$ cat src/rtl/ddr2_init_engine.sv
// ddr2_init_engine
// Power-up initialisation sequencer for the DDR2 device. From reset it holds
// CKE low for T_PWRUP clk, then issues NOPs with CKE high for T_CKE clk, then
// walks the JEDEC init command list (precharge, EMRS2/3, EMRS1, MRS with DLL
// reset, precharge, 2x refresh, MRS, OCD default/exit). After that it raises a
// sticky ready so Processing_logic can take over the pins.
//
// Ports:
//   clk                             controller clock (2x ck)
//   reset                           asynchronous, active-high
//   ck                              DDR clock phase sampled in the clk domain
//   cke, odt                        DDR clock enable / on-die termination (odt held 0)
//   cs_bar, ras_bar, cas_bar, we_bar  active-low command pins
//   BA[1:0], A[12:0]                bank / address (mode-register payload)
//   ready                           init complete, sticky until reset
//   init_step[3:0]                  current step index, for debug
module ddr2_init_engine #(
  parameter int unsigned T_PWRUP   = 100000,
  parameter int unsigned T_CKE     = 200,
  parameter int unsigned T_RP      = 8,
  parameter int unsigned T_MRD     = 4,
  parameter int unsigned T_RFC     = 53,
  parameter int unsigned T_DLL     = 400,
  parameter logic [12:0] MR_DLLRST = 13'h0743,
  parameter logic [12:0] MR_NORM   = 13'h0643,
  parameter logic [12:0] EMR1_BASE = 13'h0024,
  parameter logic [12:0] EMR1_OCD  = 13'h03A4
) (
  input  logic        clk,
  input  logic        reset,
  input  logic        ck,
  output logic        cke,
  output logic        odt,
  output logic        cs_bar,
  output logic        ras_bar,
  output logic        cas_bar,
  output logic        we_bar,
  output logic [1:0]  BA,
  output logic [12:0] A,
  output logic        ready,
  output logic [3:0]  init_step
);

  typedef enum logic [2:0] {
    S_PWRUP   = 3'd0,
    S_CKEWAIT = 3'd1,
    S_ISSUE   = 3'd2,
    S_HOLD    = 3'd3,
    S_GAP     = 3'd4,
    S_DONE    = 3'd5
  } state_t;

  // {cs_bar, ras_bar, cas_bar, we_bar} encodings
  localparam logic [3:0] CMD_NOP = 4'b0111;
  localparam logic [3:0] CMD_PRE = 4'b0010;
  localparam logic [3:0] CMD_MRS = 4'b0000;
  localparam logic [3:0] CMD_REF = 4'b0001;

  localparam logic [3:0]  LAST_STEP  = 4'd11;
  localparam logic [16:0] PWRUP_LAST = 17'(T_PWRUP - 1);
  localparam logic [16:0] CKE_LAST   = 17'(T_CKE - 1);
  localparam logic [16:0] G_RP       = 17'(T_RP);
  localparam logic [16:0] G_MRD      = 17'(T_MRD);
  localparam logic [16:0] G_RFC      = 17'(T_RFC);
  localparam logic [16:0] G_DLL      = 17'(T_DLL);

  typedef struct packed {
    logic [3:0]  cmd;
    logic [1:0]  ba;
    logic [12:0] a;
    logic        load_addr;  // REFRESH/NOP leave BA/A at their previous value
    logic [16:0] gap;
  } step_t;

  // Init command list: command, BA, A and the NOP gap that follows it.
  function automatic step_t step_lookup(input logic [3:0] idx);
    step_t s;
    case (idx)
      4'd0:    s = '{CMD_PRE, 2'b00, 13'h0400,  1'b1, G_RP};
      4'd1:    s = '{CMD_MRS, 2'b10, 13'h0000,  1'b1, G_MRD};
      4'd2:    s = '{CMD_MRS, 2'b11, 13'h0000,  1'b1, G_MRD};
      4'd3:    s = '{CMD_MRS, 2'b01, EMR1_BASE, 1'b1, G_MRD};
      4'd4:    s = '{CMD_MRS, 2'b00, MR_DLLRST, 1'b1, G_MRD};
      4'd5:    s = '{CMD_PRE, 2'b00, 13'h0400,  1'b1, G_RP};
      4'd6:    s = '{CMD_REF, 2'b00, 13'h0000,  1'b0, G_RFC};
      4'd7:    s = '{CMD_REF, 2'b00, 13'h0000,  1'b0, G_RFC};
      4'd8:    s = '{CMD_MRS, 2'b00, MR_NORM,   1'b1, G_DLL};
      4'd9:    s = '{CMD_MRS, 2'b01, EMR1_OCD,  1'b1, G_MRD};
      4'd10:   s = '{CMD_MRS, 2'b01, EMR1_BASE, 1'b1, G_MRD};
      default: s = '{CMD_NOP, 2'b00, 13'h0000,  1'b0, 17'd0};
    endcase
    return s;
  endfunction

  state_t      state_r, state_n;
  logic [16:0] counter_r, counter_n;
  logic [3:0]  step_r, step_n;
  logic        cke_r, cke_n;
  logic [3:0]  cmd_r, cmd_n;
  logic [1:0]  ba_r, ba_n;
  logic [12:0] a_r, a_n;
  logic        ready_r, ready_n;
  step_t       cur_s;

  // Next-state and next-output logic for the init sequencer.
  always_comb begin
    state_n   = state_r;
    counter_n = counter_r;
    step_n    = step_r;
    cke_n     = cke_r;
    cmd_n     = cmd_r;
    ba_n      = ba_r;
    a_n       = a_r;
    ready_n   = ready_r;
    cur_s     = step_lookup(step_r);

    case (state_r)
      S_PWRUP: begin
        cke_n = 1'b0;
        cmd_n = CMD_NOP;
        if (counter_r == PWRUP_LAST) begin
          cke_n     = 1'b1;
          counter_n = 17'd0;
          state_n   = S_CKEWAIT;
        end else begin
          counter_n = counter_r + 17'd1;
        end
      end
      S_CKEWAIT: begin
        cmd_n = CMD_NOP;
        if (counter_r == CKE_LAST) begin
          counter_n = 17'd0;
          step_n    = 4'd0;
          state_n   = S_ISSUE;
        end else begin
          counter_n = counter_r + 17'd1;
        end
      end
      S_ISSUE: begin
        // Launch only on a clk edge where ck is high so the 2-clk command
        // lines up with one full ck period as Processing_logic sees it.
        if (ck) begin
          cmd_n   = cur_s.cmd;
          state_n = S_HOLD;
          if (cur_s.load_addr) begin
            ba_n = cur_s.ba;
            a_n  = cur_s.a;
          end else begin
            ba_n = ba_r;
            a_n  = a_r;
          end
        end else begin
          cmd_n = CMD_NOP;
        end
      end
      S_HOLD: begin
        // Command stays registered for this second clk; GAP drops it to NOP.
        counter_n = 17'd0;
        state_n   = S_GAP;
      end
      S_GAP: begin
        cmd_n = CMD_NOP;
        // A zero gap still spends exactly one clk here.
        if ((cur_s.gap == 17'd0) || (counter_r == (cur_s.gap - 17'd1))) begin
          counter_n = 17'd0;
          if (step_r == LAST_STEP) begin
            ready_n = 1'b1;
            state_n = S_DONE;
          end else begin
            step_n  = step_r + 4'd1;
            state_n = S_ISSUE;
          end
        end else begin
          counter_n = counter_r + 17'd1;
        end
      end
      S_DONE: begin
        cmd_n   = CMD_NOP;
        cke_n   = 1'b1;
        ready_n = 1'b1;
      end
      default: begin
        state_n   = S_PWRUP;
        counter_n = 17'd0;
        step_n    = 4'd0;
        cke_n     = 1'b0;
        cmd_n     = CMD_NOP;
        ready_n   = 1'b0;
      end
    endcase
  end

  // State, counter and registered pin values; reset forces NOP with CKE low.
  always_ff @(posedge clk or posedge reset) begin
    if (reset) begin
      state_r   <= S_PWRUP;
      counter_r <= 17'd0;
      step_r    <= 4'd0;
      cke_r     <= 1'b0;
      cmd_r     <= CMD_NOP;
      ba_r      <= 2'b00;
      a_r       <= 13'h0000;
      ready_r   <= 1'b0;
    end else begin
      state_r   <= state_n;
      counter_r <= counter_n;
      step_r    <= step_n;
      cke_r     <= cke_n;
      cmd_r     <= cmd_n;
      ba_r      <= ba_n;
      a_r       <= a_n;
      ready_r   <= ready_n;
    end
  end

  assign cke                               = cke_r;
  assign odt                               = 1'b0;
  assign {cs_bar, ras_bar, cas_bar, we_bar} = cmd_r;
  assign BA                                = ba_r;
  assign A                                 = a_r;
  assign ready                             = ready_r;
  assign init_step                         = step_r;

endmodule
$ cat config.mk
export PLATFORM = ihp-sg13g2
export DESIGN_NAME = ddr2_init_engine
export DESIGN_NICKNAME = d
export VERILOG_FILES = /design/src/rtl/ddr2_init_engine.sv
export SDC_FILE = /design/constraint.sdc
export NUM_CORES = 1
export LEC_CHECK = 0
export ABC_AREA = 1
export ABC_CLOCK_PERIOD_IN_PS = 3400
export BUFFER_PORTS_ARGS = -buffer_cell sg13g2_buf_1
export CORE_ASPECT_RATIO = 1.5
export CORE_MARGIN = 24
export CORE_UTILIZATION = 49
export CTS_CLUSTER_SIZE = 8
export DETAILED_ROUTE_END_ITERATION = 12
export PLACE_DENSITY_LB_ADDON = 0.05
export SLEW_MARGIN = 25
export SYNTH_ARGS = -nofsm -noshare
export SYNTH_HDL_FRONTEND = slang
export SYNTH_SLANG_ARGS = --single-unit
$ cat constraint.sdc
create_clock -name clk -period 3.4 [get_ports clk]
set_input_delay 0.34 -clock clk [delete_from_list [all_inputs] [get_ports clk]]
set_output_delay 0.34 -clock clk [all_outputs]
set_load 0.1 [all_outputs]
$ cat ihp-sg13g2_excerpts/config.mk
# From ihp-sg13g2/config.mk (excerpt)
# A value set with ?= is a default, which the design's own settings replace.
export DONT_USE_CELLS += \
sg13g2_lgcp_1 \
sg13g2_sighold \
sg13g2_slgcp_1 \
sg13g2_dfrbp_2
export IO_PLACER_V ?= Metal2
export IO_PLACER_H ?= Metal3
export CORE_MARGIN ?= 17.5
export PLACE_DENSITY ?= 0.65
export MIN_ROUTING_LAYER    ?= Metal2
export MAX_ROUTING_LAYER    ?= Metal5
$ cat ihp-sg13g2_excerpts/tech.lef
# From ihp-sg13g2/lef/sg13g2_tech.lef (excerpt)
LAYER Metal1
  TYPE ROUTING ;
  DIRECTION HORIZONTAL ;
  PITCH 0.42 ;
  WIDTH 0.16 ;
END Metal1
LAYER Metal2
  TYPE ROUTING ;
  DIRECTION VERTICAL ;
  PITCH 0.48 ;
  WIDTH 0.20 ;
END Metal2
LAYER Metal3
  TYPE ROUTING ;
  DIRECTION HORIZONTAL ;
  PITCH 0.42 ;
  WIDTH 0.20 ;
END Metal3
LAYER Metal4
  TYPE ROUTING ;
  DIRECTION VERTICAL ;
  PITCH 0.48 ;
  WIDTH 0.20 ;
END Metal4
LAYER Metal5
  TYPE ROUTING ;
  DIRECTION HORIZONTAL ;
  PITCH 0.42 ;
  WIDTH 0.20 ;
END Metal5
# From ihp-sg13g2/lef/sg13g2_stdcell.lef (excerpt)
SITE CoreSite
  CLASS CORE ;
  SIZE 0.48 BY 3.78 ;
END CoreSite
$ cat ihp-sg13g2_excerpts/setRC.tcl
# From ihp-sg13g2/setRC.tcl (excerpt)
# kohm/um and pF/um, for estimates until the routed wires are extracted.
set_layer_rc -layer Metal2 -resistance 2.53519E-03 -capacitance 1.69121E-04
set_layer_rc -layer Metal3 -resistance 1.54329E-03 -capacitance 1.82832E-04
set_layer_rc -layer Metal4 -resistance 6.31424E-04 -capacitance 1.66454E-04
set_layer_rc -layer Metal5 -resistance 6.84051E-04 -capacitance 8.57431E-05
set_wire_rc -signal -resistance 2.07259E-03 -capacitance 1.73072E-04
set_wire_rc -clock -resistance 2.48603E-03 -capacitance 1.44812E-04
$ cat ihp-sg13g2_excerpts/cells.lib
/* An excerpt, not the whole library; the values are those that the flow read. Cells: for some kinds
   of gate, the type with the most total area after synthesis of the first run. It also covers part
   of the worst setup path after layout of the first run. Some of that path's arcs have their delay
   table, with only the index points near the path's slews and loads. Where several tables fit an
   arc's edges, the slowest sets its delay; tables that set no delay on this path are left out.
   Everything else is left out. */
/* ihp-sg13g2/lib/sg13g2_stdcell_typ_1p20V_25C.lib */
library (sg13g2_stdcell_typ_1p20V_25C) {
  delay_model : table_lookup;
  capacitive_load_unit (1,pf);
  leakage_power_unit : "1pW";
  time_unit : "1ns";
  voltage_unit : "1V";
  input_threshold_pct_fall : 50;
  input_threshold_pct_rise : 50;
  nom_temperature : 25;
  nom_voltage : 1.2;
  output_threshold_pct_fall : 50;
  output_threshold_pct_rise : 50;
  slew_lower_threshold_pct_fall : 20;
  slew_lower_threshold_pct_rise : 20;
  slew_upper_threshold_pct_fall : 80;
  slew_upper_threshold_pct_rise : 80;
  operating_conditions (sg13g2_stdcell_typ_1p20V_25C) {
    process : 1;
    temperature : 25;
    voltage : 1.2;
  }
  lu_table_template (TIMING_DELAY_7x7ds1) {
    variable_1 : input_net_transition;
    variable_2 : total_output_net_capacitance;
  }
  cell (sg13g2_buf_1) {
    area : 7.2576;
    pin (X) {
      direction : "output";
      function : "A";
      max_capacitance : 0.3;
      timing () {
        related_pin : "A";
        timing_sense : positive_unate;
        timing_type : combinational;
        cell_fall (TIMING_DELAY_7x7ds1) {
          index_1 ("0.0186, 0.0966, 0.174");
          index_2 ("0.001, 0.0234, 0.039, 0.0648");
          values ( \
            "0.0526983, 0.107891, 0.142774, 0.200168", \
            "0.0854813, 0.142136, 0.177085, 0.234525", \
            "0.105421, 0.163464, 0.198522, 0.256115" \
          );
        }
      }
    }
    pin (A) {
      direction : "input";
      capacitance : 0.00226339;
    }
  }
  cell (sg13g2_dfrbpq_1) {
    area : 48.9888;
    cell_leakage_power : 510.516;
    pin (Q) {
      direction : "output";
      function : "IQ";
      max_capacitance : 0.3;
      timing () {
        related_pin : "CLK";
        timing_sense : non_unate;
        timing_type : rising_edge;
        cell_fall (TIMING_DELAY_7x7ds1) {
          index_1 ("0.0186, 0.0966");
          index_2 ("0.001, 0.0234");
          values ( \
            "0.154285, 0.209118", \
            "0.191894, 0.246853" \
          );
        }
      }
    }
    pin (CLK) {
      direction : "input";
      capacitance : 0.00276968;
    }
    pin (D) {
      direction : "input";
      capacitance : 0.00141962;
    }
    pin (RESET_B) {
      direction : "input";
      capacitance : 0.00508666;
    }
    ff (IQ,IQN) {
      clear : "RESET_B'";
      clocked_on : "CLK";
      next_state : "D";
    }
  }
  cell (sg13g2_inv_1) {
    area : 5.4432;
    pin (Y) {
      direction : "output";
      function : "!(A)";
      max_capacitance : 0.3;
      timing () {
        related_pin : "A";
        timing_sense : negative_unate;
        timing_type : combinational;
        cell_rise (TIMING_DELAY_7x7ds1) {
          index_1 ("0.0186, 0.0966");
          index_2 ("0.001, 0.0234, 0.039");
          values ( \
            "0.0205647, 0.0848969, 0.128137", \
            "0.0398334, 0.127379, 0.172342" \
          );
        }
      }
    }
    pin (A) {
      direction : "input";
      capacitance : 0.00286745;
    }
  }
  cell (sg13g2_nand2_1) {
    area : 7.2576;
    cell_leakage_power : 81.2456;
    pin (Y) {
      direction : "output";
      function : "!(A*B)";
      max_capacitance : 0.3;
    }
    pin (A) {
      direction : "input";
      capacitance : 0.00288593;
    }
    pin (B) {
      direction : "input";
      capacitance : 0.00297812;
    }
  }
  cell (sg13g2_nand3_1) {
    area : 9.072;
    pin (Y) {
      direction : "output";
      function : "!(A*B*C)";
      max_capacitance : 0.3;
      timing () {
        related_pin : "B";
        timing_sense : negative_unate;
        timing_type : combinational;
        cell_fall (TIMING_DELAY_7x7ds1) {
          index_1 ("0.0186, 0.0966");
          index_2 ("0.001, 0.0234");
          values ( \
            "0.0533148, 0.188643", \
            "0.0793009, 0.223065" \
          );
        }
      }
    }
    pin (A) {
      direction : "input";
      capacitance : 0.00287977;
    }
    pin (B) {
      direction : "input";
      capacitance : 0.00300949;
    }
    pin (C) {
      direction : "input";
      capacitance : 0.00297917;
    }
  }
  cell (sg13g2_nor2_1) {
    area : 7.2576;
    cell_leakage_power : 82.9235;
    pin (Y) {
      direction : "output";
      function : "!(A+B)";
      max_capacitance : 0.3;
    }
    pin (A) {
      direction : "input";
      capacitance : 0.00304068;
    }
    pin (B) {
      direction : "input";
      capacitance : 0.00291906;
    }
  }
  cell (sg13g2_nor2b_1) {
    area : 9.072;
    pin (Y) {
      direction : "output";
      function : "!(A+!B_N)";
      max_capacitance : 0.3;
      timing () {
        related_pin : "A";
        timing_sense : negative_unate;
        timing_type : combinational;
        cell_rise (TIMING_DELAY_7x7ds1) {
          index_1 ("0.0186, 0.0966");
          index_2 ("0.001, 0.0234, 0.039");
          values ( \
            "0.035322, 0.168088, 0.258256", \
            "0.0582541, 0.20336, 0.293643" \
          );
        }
      }
    }
    pin (A) {
      direction : "input";
      capacitance : 0.00292348;
    }
    pin (B_N) {
      direction : "input";
      capacitance : 0.00226593;
    }
  }
  cell (sg13g2_o21ai_1) {
    area : 9.072;
    pin (Y) {
      direction : "output";
      function : "!((A1+A2)*B1)";
      max_capacitance : 0.3;
      timing () {
        related_pin : "B1";
        timing_sense : negative_unate;
        timing_type : combinational;
        when : "(!A1 * A2)";
        cell_fall (TIMING_DELAY_7x7ds1) {
          index_1 ("0.0186, 0.0966");
          index_2 ("0.001, 0.0234, 0.039, 0.0648");
          values ( \
            "0.0305325, 0.125421, 0.189685, 0.295857", \
            "0.0513187, 0.164905, 0.230136, 0.336448" \
          );
        }
      }
    }
    pin (A1) {
      direction : "input";
      capacitance : 0.00337155;
    }
    pin (A2) {
      direction : "input";
      capacitance : 0.0033406;
    }
    pin (B1) {
      direction : "input";
      capacitance : 0.00320963;
    }
  }
}
; ---- The excerpt's cells in the synthesized netlist of the first run
[synth_cells_by_type]
columns = lib_cell, count, area_um2
row1 = dfrbpq_1, 37, 1812.6
row2 = nand2_1, 49, 355.6
row3 = nor2_1, 42, 304.8
row4 = inv_1, 41, 223.2
row5 = nand3_1, 20, 181.4
row6 = o21ai_1, 20, 181.4
row7 = buf_1, 10, 72.6
row8 = nor2b_1, 6, 54.4
row9 = types not in the excerpt (21), 74, 785.6
row10 = total, 299, 3971.7

; ---- Worst setup path after layout of the first run, arc by arc
; With extracted wires. A load is pins plus wire; the timer also models wire resistance, so a delay can differ from the table's value at that load.
[layout_launch]
kind = reg2reg
launch_clock_arrival_ns = 0.2306
[layout_arcs]
columns = lib_cell, pins, edges, wire_delay_in_ns, input_transition_ns, load_cap_pF, cell_delay_ns, out_arrival_ns
row1 = dfrbpq_1, CLK to Q, rise to fall, 0.0000, 0.0393, 0.0155, 0.1996, 0.4302
row2 = buf_1, A to X, fall to fall, 0.0003, 0.0556, 0.0256, 0.1289, 0.5594
row3 = inv_1, A to Y, fall to rise, 0.0001, 0.0856, 0.0163, 0.0945, 0.6540
row4 = nand2_1, B to Y, rise to fall, 0.0001, 0.0837, 0.0110, 0.1018, 0.7559
row5 = nand2_1, B to Y, fall to rise, 0.0001, 0.0772, 0.0117, 0.0826, 0.8386
row6 = nand2_1, A to Y, rise to fall, 0.0001, 0.0718, 0.0118, 0.0970, 0.9356
row7 = nand2_1, A to Y, fall to rise, 0.0000, 0.0878, 0.0035, 0.0505, 0.9862
row8 = nand2_1, A to Y, rise to fall, 0.0000, 0.0380, 0.0061, 0.0580, 1.0442
row9 = nor2b_1, A to Y, fall to rise, 0.0001, 0.0479, 0.0040, 0.0624, 1.1067
row10 = nand3_1, B to Y, rise to fall, 0.0000, 0.0556, 0.0111, 0.1283, 1.2350
row11 = nand2_1, A to Y, fall to rise, 0.0000, 0.1162, 0.0117, 0.0902, 1.3252
row12 = o21ai_1, B1 to Y, rise to fall, 0.0001, 0.0726, 0.0234, 0.1527, 1.4780
row13 = nor2_2, B to Y, fall to rise, 0.0006, 0.1592, 0.0348, 0.1925, 1.6711
row14 = nor3_1, C to Y, rise to fall, 0.0002, 0.1714, 0.0029, 0.0675, 1.7387
[layout_capture]
arrival_time_ns = 1.7388
required_time_ns = 3.5130
slack_ns = 1.7742

==> key figures, run 1 <==
Detailed routing
  • Drt via density: 5.91
  • Post-Route WL: 7580 um
  • Drt drc: 0
  • Metal4 wire len: 500 um
  • Metal3 routed WL: 2860 um
  • WL per Instance: 22.6 um
  • Via count: 1985
  • Initial DRC count: 161
  • 1st-pass router iterations: 4
  • DRT antenna net count: 0
  • Metal2 wire length: 4210 um

Logic synthesis
  • Synthesis-stage register bit count: 37
  • Largest family of logic cells by synthesized area: simple AND/OR/NAND/NOR gates
  • Compound-Gate Fraction of Synth Area: 0.0904
  • Post-Synthesis Cells: 299
  • Synthesis Warnings: 1
  • Fraction of synthesized area in multiplexers: 0.00914
  • Register area share after synthesis: 0.456
  • Synth cell types: 29
  • Mapped Avg Cell Area: 13.3 um2
  • Cell area after synthesis: 0.00397 mm2
  • Xor and xnor area share after synthesis: 0.0146
  • Post-synthesis simple-gate area fraction: 0.339

Floorplan
  • Initial Util: 0.511
  • Core area: 0.00777 mm2
  • N_taps: 0
  • Die Y: 158 um
  • Die Area: 0.0192 mm2
  • Die W: 122 um
  • # rows: 28
  • Top Ports: 29

CTS
  • CTS clock-pin slew for the worst setup and hold paths: 0.04 ns
  • Cts hold-fix bufs: 0
  • TritonCTS clock tree: built
  • Resized Gates After CTS: 0
  • Post-CTS setup buffer count: 0
  • Clock H-tree levels: 3
  • Root buffer cell: buf_4
  • CTS max path bufs: 2
  • Clock sinks: 37
  • Cts bufs inserted: 9
  • Clock latency on the worst-skew pair: 0.24 ns

Critical path
  • Crit end category: flop
  • Crit path max fanout: 7
  • Worst Path Required: 3.51 ns
  • Startpoint Class: flop
  • Kind of critical path: flop to flop
  • Crit path DAT: 1.74 ns

STA
  • Fin Setup TNS: 0 ns
  • Period Utilization, post-route: 0.478
  • Worst-Margin Slew: 0.431 ns
  • Final Slew Violations: 0
  • # setup viols final: 0
  • RSZ-0062 raised after global routing: false
  • Slew headroom: 0.828
  • Setup ws final: 1.77 ns
  • Max-fanout violation count: 0
  • Final hold vios: 0
  • Tmin final: 1.63 ns
  • Clock Skews: 0.00689 ns
  • Fmax: 615 MHz

Pwr
  • Seq pwr share: 0.525
  • Total Power: 1380 uW
  • Pint: 898 uW
  • Clock share of power: 0.146
  • Peak VDD IR: 2.91 mV
  • Net Sw Frac: 0.350
  • Proportion of power drawn by combinational gates: 0.329
  • Leak: 0.226 uW
  • Switch Pwr: 483 uW
  • P per Cell Area: 323 mW/mm2

Global route
  • First-pass GRT wire length: 12300 um
  • Number of global-route vias before repair: 1950
  • GR Overflow Total: 0
  • Largest net degree at the start of global routing: 9
  • Total Routing Usage GR: 0.0606
  • Initial antenna violation count: 0

Cells and area
  • Final net count: 338
  • Filler Cells Inserted: 474
  • P&R area growth vs syn: 7.81%
  • Multi-input logic area: 0.00180 mm2
  • Layout cell share with drive strength beyond 1: 0.0685
  • Diodes inserted: 0
  • FF+latch area: 0.00181 mm2

Flow run
  • # Max-Cap Violations: 0

Place
  • Placer Congestion: 0.482
  • Pre-CTS WS: 1.76 ns
  • Dpl hpwl: 6110 um
  • I/O Buffers: 22

Worst hold path
  • Hold WC Path Type: flop to flop

Run status
  • Status: finished, final reports clean
-- area by class of cell --
cell class | count | area share
tie cells | 6 | 0.0102
repair buffers | 32 | 0.0542
inverters | 44 | 0.0581
multi-input cells | 205 | 0.420
clock buffers | 9 | 0.0305
clock inverters | 3 | 0.00381
flip-flops and latches | 37 | 0.423
-- synthesized netlist by cell type, drive strengths merged --
| cell | instances | share of area |
|---|---|---|
| a22oi | 1 | 0.0027 |
| nand3 | 20 | 0.046 |
| xor2 | 1 | 0.0037 |
| nor3 | 20 | 0.049 |
| a221oi | 1 | 0.0037 |
| a21oi | 14 | 0.032 |
| nor4 | 2 | 0.0055 |
| dfrbpq | 37 | 0.46 |
| inv | 44 | 0.063 |
| tielo | 1 | 0.0018 |
| mux2 | 2 | 0.0091 |
| nand3b | 1 | 0.0032 |
| nand4 | 6 | 0.016 |
| nor2 | 45 | 0.085 |
| a21o | 2 | 0.0064 |
| o21ai | 20 | 0.046 |
| nand2b | 5 | 0.011 |
| xnor2 | 3 | 0.011 |
| nor2b | 6 | 0.014 |
| nand2 | 55 | 0.11 |
| buf | 12 | 0.026 |
| and2 | 1 | 0.0023 |
-- power groups by stage --
stage	Sequential (uW)	Clock (uW)	Combinational (uW)
2_1_floorplan	849	0	252
3_3_place_gp	732	0	456
3_5_place_dp	734	0	456
4_1_cts	727	210	458
5_1_grt	733	230	501
6_report	725	202	454
-- cells in the final DEF, fill, tap and decap left out --
master    netlist  final
nor2b_1         6      6
tielo           1      6
xor2_1          1      1
mux2_1          2      2
nor3_1         18     18
buf_1          10     32
a221oi_1        1      1
a21o_1          2      2
nor2_1         42     42
nor2_2          3      3
inv_2           2      2
nand3b_1        1      1
and2_1          1      1
nand2b_1        5      5
inv_1          41     44
nor3_2          2      2
nand2_1        49     49
inv_4           1      1
a21oi_1        14     14
a22oi_1         1      1
nand3_1        20     20
nand4_1         6      6
dfrbpq_1       37     37
nor4_1          2      2
xnor2_1         3      3
buf_4           0      9
o21ai_1        20     20
nand2_2         6      6
-- through the flow --
step / cell area [um2] / utilization / std cells / hold WS, ns
final: 4280 / 0.551 / 336 / 0.285
after global routing: 4280 / 0.551 / 336 / 0.285
after CTS: 4280 / 0.551 / 336 / 0.290
after detailed placement: 4140 / 0.532 / 324 / 0.279
after global placement: 4140 / 0.532 / 324 / 0.276
after floorplan: 4010 / - / 304 / 0.267
-- path summary, 6_finish.rpt --
path / cells past startpoint / from / end / slack, ns
max: 13 / init_step[0] / counter_r[1] / 1.77
min: 2 / A[7] / A[7] / 0.29
max reg2reg: 13 / init_step[0] / counter_r[1] / 1.77
min reg2reg: 2 / A[7] / A[7] / 0.29
max in group asynchronous: 5 / reset / counter_r[9] / 2.28
min in group asynchronous: 2 / reset / BA[1] / 0.32
-- layer usage --
layer | vias to the layer above | part of all wire | global-route usage
Metal2 | 867 | 0.56 | 0.178
Metal3 | 61 | 0.38 | 0.0768
Metal5 | - | 0.00026 | 0
Metal4 | 2 | 0.066 | 0.000498
Metal1 | 1055 | - | -
-- kinds of logic after synthesis --
| kind of cell | count (synthesis) |
|---|---|
| other | 1 |
| AO/OA/AOI/OAI | 38 |
| AND/OR/NAND/NOR | 161 |
| buffers and inverters | 56 |
| multiplexers | 2 |
| XOR/XNOR | 4 |
| flip-flops | 37 |
-- worst max-delay path, stage by stage, from the launching register on --
cell      delay, ns
dfrbpq_1       0.20
buf_1          0.13
inv_1          0.09
nand2_1        0.10
nand2_1        0.08
nand2_1        0.10
nand2_1        0.05
nand2_1        0.06
nor2b_1        0.06
nand3_1        0.13
nand2_1        0.09
o21ai_1        0.15
nor2_2         0.19
nor3_1         0.07
-- state kept, by name, summed over array words and instances (netlist names) --
register and count:
counter_r 17, A 6, init_step 4, cmd_r 3
state_r 3, BA 2, cke 1, ready 1
Note: power is estimated with default switching activity, not from simulation.
==> inputs of run 2 (changes only) <==
--- a/config.mk
+++ b/config.mk
@@ -6,7 +6,7 @@
 export NUM_CORES = 1
 export LEC_CHECK = 0
 export ABC_AREA = 1
-export ABC_CLOCK_PERIOD_IN_PS = 3400
+export ABC_CLOCK_PERIOD_IN_PS = 1400
 export BUFFER_PORTS_ARGS = -buffer_cell sg13g2_buf_1
 export CORE_ASPECT_RATIO = 1.5
 export CORE_MARGIN = 24
==> constraint.sdc (replaced) <==
create_clock -name clk -period 1.4 [get_ports clk]
set_input_delay 0.14 -clock clk [delete_from_list [all_inputs] [get_ports clk]]
set_output_delay 0.14 -clock clk [all_outputs]
set_load 0.1 [all_outputs]
==> key figures, run 2 (same netlist as run 1, synthesis figures left out) <==
Detailed routing
  • DRT antenna net count: 0 (unchanged)
  • Post-Route WL: 8420 um (+11%)
  • Via count: 2201 (+11%)
  • Metal4 wire len: 558 um (+12%)
  • Drt drc: 0 (unchanged)
  • Initial DRC count: 248 (+54%)
  • Metal3 routed WL: 2900 um (+1.4%)
  • WL per Instance: 21.3 um (-5.8%)
  • Drt via density: 5.56 (-5.9%)
  • Metal2 wire length: 4960 um (+18%)
  • 1st-pass router iterations: 4 (unchanged)

Cells and area
  • Diodes inserted: 0 (unchanged)
  • Final net count: 395 (+17%)
  • Util after Layout: 0.634 (+0.0833)
  • Post-route insts no fill: 396 (+18%)
  • Multi-input logic area: 0.00195 mm2 (+8.5%)
  • Most frequent cells in the layout: buf_1 (85), inv_1 (39), nand2_1 (38)
  • Biggest register: counter_r
  • Layout cell share with drive strength beyond 1: 0.197 (+0.129)
  • Commonest non-fill, non-tap cell in the layout: buf_1
  • Filler Cells Inserted: 447 (-5.7%)
  • FF+latch area: 0.00183 mm2 (+1.0%)
  • P&R area growth vs syn: 24.1%
  • Max FFs per register: 17 (unchanged)

Floorplan
  • Top Ports: 29 (unchanged)
  • Core area: 0.00777 mm2 (unchanged)
  • Die Y: 158 um (unchanged)
  • Die Area: 0.0192 mm2 (unchanged)
  • Die W: 122 um (unchanged)
  • Initial Util: 0.511 (unchanged)
  • # rows: 28 (unchanged)
  • N_taps: 0 (unchanged)

Critical path
  • Crit path max fanout: 7 (unchanged)
  • Crit end category: flop
  • Worst Path Required: 1.51 ns (-2.00 ns)
  • Startpoint Class: flop
  • Kind of critical path: flop to flop
  • Crit path DAT: 1.50 ns (-0.24 ns)

CTS
  • Cts bufs inserted: 9 (unchanged)
  • Clock sinks: 37 (unchanged)
  • TritonCTS clock tree: built
  • Root buffer cell: buf_4
  • CTS clock-pin slew for the worst setup and hold paths: 0.04 ns (about the same)
  • CTS max path bufs: 2 (unchanged)
  • Clock latency on the worst-skew pair: 0.23 ns (about the same)
  • Clock H-tree levels: 3 (unchanged)

STA
  • Tmin final: 1.40 ns (-0.229 ns)
  • Period Utilization, post-route: 0.998 (+0.520)
  • Max-fanout violation count: 0 (unchanged)
  • Slew headroom: 0.829 (about the same)
  • Setup ws final: 0.00299 ns (-1.77 ns)
  • # setup viols final: 0 (unchanged)
  • Worst-Margin Slew: 0.429 ns (-0.00166 ns)
  • RSZ-0062 raised after global routing: true
  • Fmax: 716 MHz (+16%)
  • Final Slew Violations: 0 (unchanged)
  • Clock Skews: 0.00704 ns (+0.000146 ns)
  • Final hold vios: 0 (unchanged)

Worst hold path
  • Hold WC Path Type: primary input to flop

Pwr
  • Leak: 0.194 uW (-14%)
  • P per Cell Area: 726 mW/mm2 (+130%)
  • Peak VDD IR: 6.42 mV (+120%)

Place
  • DP Cell Count: 369 (+14%)
  • Dpl hpwl: 6720 um (+10%)
  • Placer Congestion: 0.478 (-0.79%)
  • Pre-CTS WS: -0.0354 ns (-1.80 ns)
  • I/O Buffers: 22 (unchanged)

Global route
  • Largest net degree at the start of global routing: 9 (unchanged)
  • GR Overflow Total: 0 (unchanged)
  • Number of global-route vias before repair: 2065 (+5.9%)
  • Initial antenna violation count: 0 (unchanged)
  • Total Routing Usage GR: 0.0631 (+0.00244)
  • First-pass GRT wire length: 13000 um (+5.5%)

Run status
  • Status: finished, final reports clean

Flow run
  • # Max-Cap Violations: 0 (unchanged)
==> run 2: cell types whose count changed in the layout (fill, tap and decap cells not counted), moves of 6 or more <==
cell	previous run	this run
nand2_2	6	17
nor2_1	42	29
dfrbpq_2	0	10
nor3_2	2	8
dfrbpq_1	37	27
buf_1	32	85
nor2_2	3	16
nand2_1	49	38
nor3_1	18	12
==> run 2: final timing paths <==
| kind | startpoint | endpoint | slack [ns] | depth (start not counted) |
|---|---|---|---|---|
| worst max-delay path | init_step[2] | counter_r[1] | 0.003 | 14 |
| worst min-delay path | ck | state_r[1] | 0.16 | 4 |
| worst max register to register | init_step[2] | counter_r[1] | 0.003 | 14 |
| worst min register to register | ready | ready | 0.29 | 2 |
| max in group asynchronous | reset | cmd_r[0] | 0.83 | 3 |
| min in group asynchronous | reset | init_step[3] | 0.29 | 2 |
==> run 2: metrics by stage <==
stage               instance area (um2)  power [uW]  hold slack, ns  TNS [ns]
floorplan                          4040        2680           0.267         0
global route                       4930        3800           0.180     -1.27
detailed placement                 4490        3010           0.282    -0.345
finish                             4930        3580           0.164         0
CTS                                4680        3540           0.155  -0.00376
global placement                   4490        3000           0.277   -0.0793
==> run 2: area by class of cell <==
| type | count | share of cell area |
|---|---|---|
| sequential | 37 | 0.371 |
| timing repair buffer | 89 | 0.138 |
| tie | 6 | 0.00883 |
| inverter | 44 | 0.0523 |
| multi-input combinational | 205 | 0.396 |
| clock buffer | 12 | 0.0309 |
| clock inverter | 3 | 0.00331 |
==> run 2: worst max-delay path, stage by stage, from the launching register on <==
cell and delay, ns:
dfrbpq_2 0.22, inv_2 0.05, nand2_1 0.08, nand2_2 0.05, nor2_2 0.04, nor2_2 0.06
nand3_1 0.10, nand2_1 0.06, nand3_1 0.10, buf_4 0.11, nand2_2 0.05, o21ai_1 0.13
nor2_2 0.10, buf_8 0.10, nor3_1 0.03
==> run 2: where the power goes <==
| group | internal, uW | switching [uW] |
|---|---|---|
| clock network | 266 | 243 |
| logic | 372 | 917 |
| registers | 1690 | 87.9 |
==> run 2: repair_timing <==
action                                  in CTS  in global routing
endpoints found under the setup margin      15                 25
gates resized for setup                      4                 42
setup buffers                                0                 12
hold buffers                                 0                  0
pin swaps                                    1                 18
==> run 2: per-layer routing <==
layer,share of wire,track usage,vias to the layer above
Metal5,0,0,-
Metal4,0.066,0.000498,0
Metal3,0.34,0.0794,85
Metal2,0.59,0.185,940
Metal1,-,-,1176
==> inputs of run 3 (changes only) <==
--- a/config.mk
+++ b/config.mk
@@ -8,9 +8,11 @@
 export ABC_AREA = 1
 export ABC_CLOCK_PERIOD_IN_PS = 1400
 export BUFFER_PORTS_ARGS = -buffer_cell sg13g2_buf_1
+export CELL_PAD_IN_SITES_DETAIL_PLACEMENT = 0
+export CELL_PAD_IN_SITES_GLOBAL_PLACEMENT = 1
 export CORE_ASPECT_RATIO = 1.5
 export CORE_MARGIN = 24
-export CORE_UTILIZATION = 49
+export CORE_UTILIZATION = 40
 export CTS_CLUSTER_SIZE = 8
 export DETAILED_ROUTE_END_ITERATION = 12
 export PLACE_DENSITY_LB_ADDON = 0.05
==> key figures, run 3 (same netlist as run 1, synthesis figures left out) <==
Worst hold path
  • Hold WC Path Type: primary input to flop
  • End of the worst hold path: state_r[1]
  • HP Start: ck
  • Min-Delay Path Depth: 4 (unchanged)

CTS
  • Cts bufs inserted: 9 (unchanged)
  • Root buffer cell: buf_4
  • Clock sinks: 37 (unchanged)
  • TritonCTS clock tree: built
  • Clock H-tree levels: 3 (unchanged)
  • CTS clock-pin slew for the worst setup and hold paths: 0.05 ns (about the same)
  • Clock latency on the worst-skew pair: 0.23 ns (about the same)
  • CTS max path bufs: 2 (unchanged)

Cells and area
  • Post-route insts no fill: 420 (+6.1%)
  • Layout cell share with drive strength beyond 1: 0.210 (+0.0126)
  • Final instance area: 0.00519 mm2 (+5.3%)
  • Max FFs per register: 17 (unchanged)
  • Commonest non-fill, non-tap cell in the layout: buf_1
  • Most frequent cells in the layout: buf_1 (101), inv_1 (39), nand2_1 (38)
  • Diodes inserted: 0 (unchanged)
  • Final net count: 418 (+5.8%)
  • P&R area growth vs syn: 30.7%
  • Biggest register: counter_r

Detailed routing
  • DRT antenna net count: 0 (unchanged)
  • Via count: 2281 (+3.6%)
  • WL per Instance: 22.0 um (+3.3%)
  • Post-Route WL: 9220 um (+9.6%)
  • Drt drc: 0 (unchanged)
  • Drt via density: 5.43 (-2.3%)
  • 1st-pass router iterations: 4 (unchanged)
  • Initial DRC count: 116 (-53%)

Floorplan
  • Die W: 129 um (+6.5%)
  • # rows: 31 (+11%)
  • N_taps: 0 (unchanged)
  • Top Ports: 29 (unchanged)
  • Die Area: 0.0220 mm2 (+14%)
  • Core area: 0.00951 mm2 (+22%)
  • Die Y: 170 um (+7.4%)
  • Initial Util: 0.418 (-0.0931)

Place
  • Placer Congestion: 0.461 (-3.5%)
  • DP Cell Count: 391 (+6.0%)
  • I/O Buffers: 22 (unchanged)
  • Post-DP Area: 0.00468 mm2 (+4.2%)
  • Dpl hpwl: 7420 um (+10%)

Global route
  • Number of global-route vias before repair: 2197 (+6.4%)
  • Largest net degree at the start of global routing: 9 (unchanged)
  • First-pass GRT wire length: 14400 um (+11%)
  • Initial antenna violation count: 0 (unchanged)
  • Total Routing Usage GR: 0.0610 (-0.00208)
  • GR Overflow Total: 0 (unchanged)

STA
  • Final hold vios: 0 (unchanged)
  • Final Slew Violations: 0 (unchanged)
  • RSZ-0062 raised after global routing: true
  • Fmax: 723 MHz (+1.0%)
  • Max-fanout violation count: 0 (unchanged)
  • Worst-Margin Slew: 0.427 ns (-0.00211 ns)
  • Hold slack: 0.140 ns (-0.0236 ns)
  • Clock Skews: 0.00837 ns (+0.00133 ns)
  • # setup viols final: 0 (unchanged)
  • Tmin final: 1.38 ns (-0.0142 ns)
  • Period Utilization, post-route: 0.988 (-0.0102)
  • Fin Setup TNS: 0 ns (unchanged)
  • Slew headroom: 0.830 (+0.000840)

Run status
  • Status: finished, final reports clean

Critical path
  • Startpoint Class: flop
  • End of the worst register-to-register path: counter_r[10]
  • Crit path DAT: 1.50 ns (about the same)
  • Worst Path Required: 1.51 ns (about the same)
  • Worst Reg-to-Reg Cells: 13 (-1)
  • Crit end category: flop
  • CP startpoint: init_step[2]
  • R2R Setup Slk: 0.02 ns (about the same)
  • Crit path max fanout: 4 (-3)
  • Worst flop-to-flop path startpoint: init_step[2]
  • Kind of critical path: flop to flop

Pwr
  • Leak: 0.281 uW (+45%)
  • P per Cell Area: 716 mW/mm2 (-1.4%)
  • Total Power: 3720 uW (+3.8%)
  • Peak VDD IR: 7.11 mV (+11%)

Flow run
  • # Max-Cap Violations: 0 (unchanged)
-- run 3: how the worst max path moves through the flow --
stage                     depth (start not counted)            end  slack (ns)
after global placement                           13  counter_r[16]       -0.04
after CTS                                        11   init_step[2]      -0.005
after detailed placement                         13  counter_r[15]       -0.07
after floorplan                                  10  counter_r[11]        0.02
final                                            13  counter_r[10]        0.02
after global routing                             15  counter_r[10]       -0.08
-- run 3: cell type report --
type / count / area, um2
Clock buffer: 13 / 160
Clock inverter: 3 / 16.3
Fill cell: 607 / 4320
Inverter: 44 / 269
Multi-Input combinational cell: 205 / 1970
Sequential cell: 37 / 1830
Tie cell: 6 / 43.5
Timing Repair Buffer: 112 / 905
-- run 3: power by group --
group | internal (uW) | switching (uW)
registers | 1690 | 79.8
clock network | 274 | 266
logic | 444 | 964
total | 2410 | 1310
-- run 3: per-layer routing --
| layer | vias up | track usage | wire length [um] |
|---|---|---|---|
| Metal1 | 1219 | - | - |
| Metal2 | 1013 | 0.181 | 5760 |
| Metal3 | 49 | 0.0740 | 3090 |
| Metal4 | 0 | 0 | 370 |
| Metal5 | - | 0 | 0 |
-- run 3: critical path: stages, from the launching register on --
cell and delay, ns:
dfrbpq_2 0.21, buf_4 0.08, a21oi_2 0.09, nand2_2 0.09, nand2_2 0.05, nand3_1 0.08
nand2_1 0.05, nand3_1 0.07, buf_4 0.10, nand2_2 0.04, buf_1 0.07, nand3_1 0.10
nor2_2 0.16, nor3_2 0.07
-- run 3: what timing repair did --
item,CTS,global route
gates resized for setup,6,47
endpoints found under the setup margin,21,27
hold endpoints to repair,0,0
hold buffers,0,0
pin swaps,2,21
setup buffers,6,8
-- run 3: per-stage QoR --
stage          setup WS, ns  utilization
6_report             0.0172        0.546
5_1_grt             -0.0839        0.546
4_1_cts            -0.00484        0.518
3_5_place_dp        -0.0731        0.493
3_3_place_gp        -0.0440        0.493
2_1_floorplan        0.0181            -
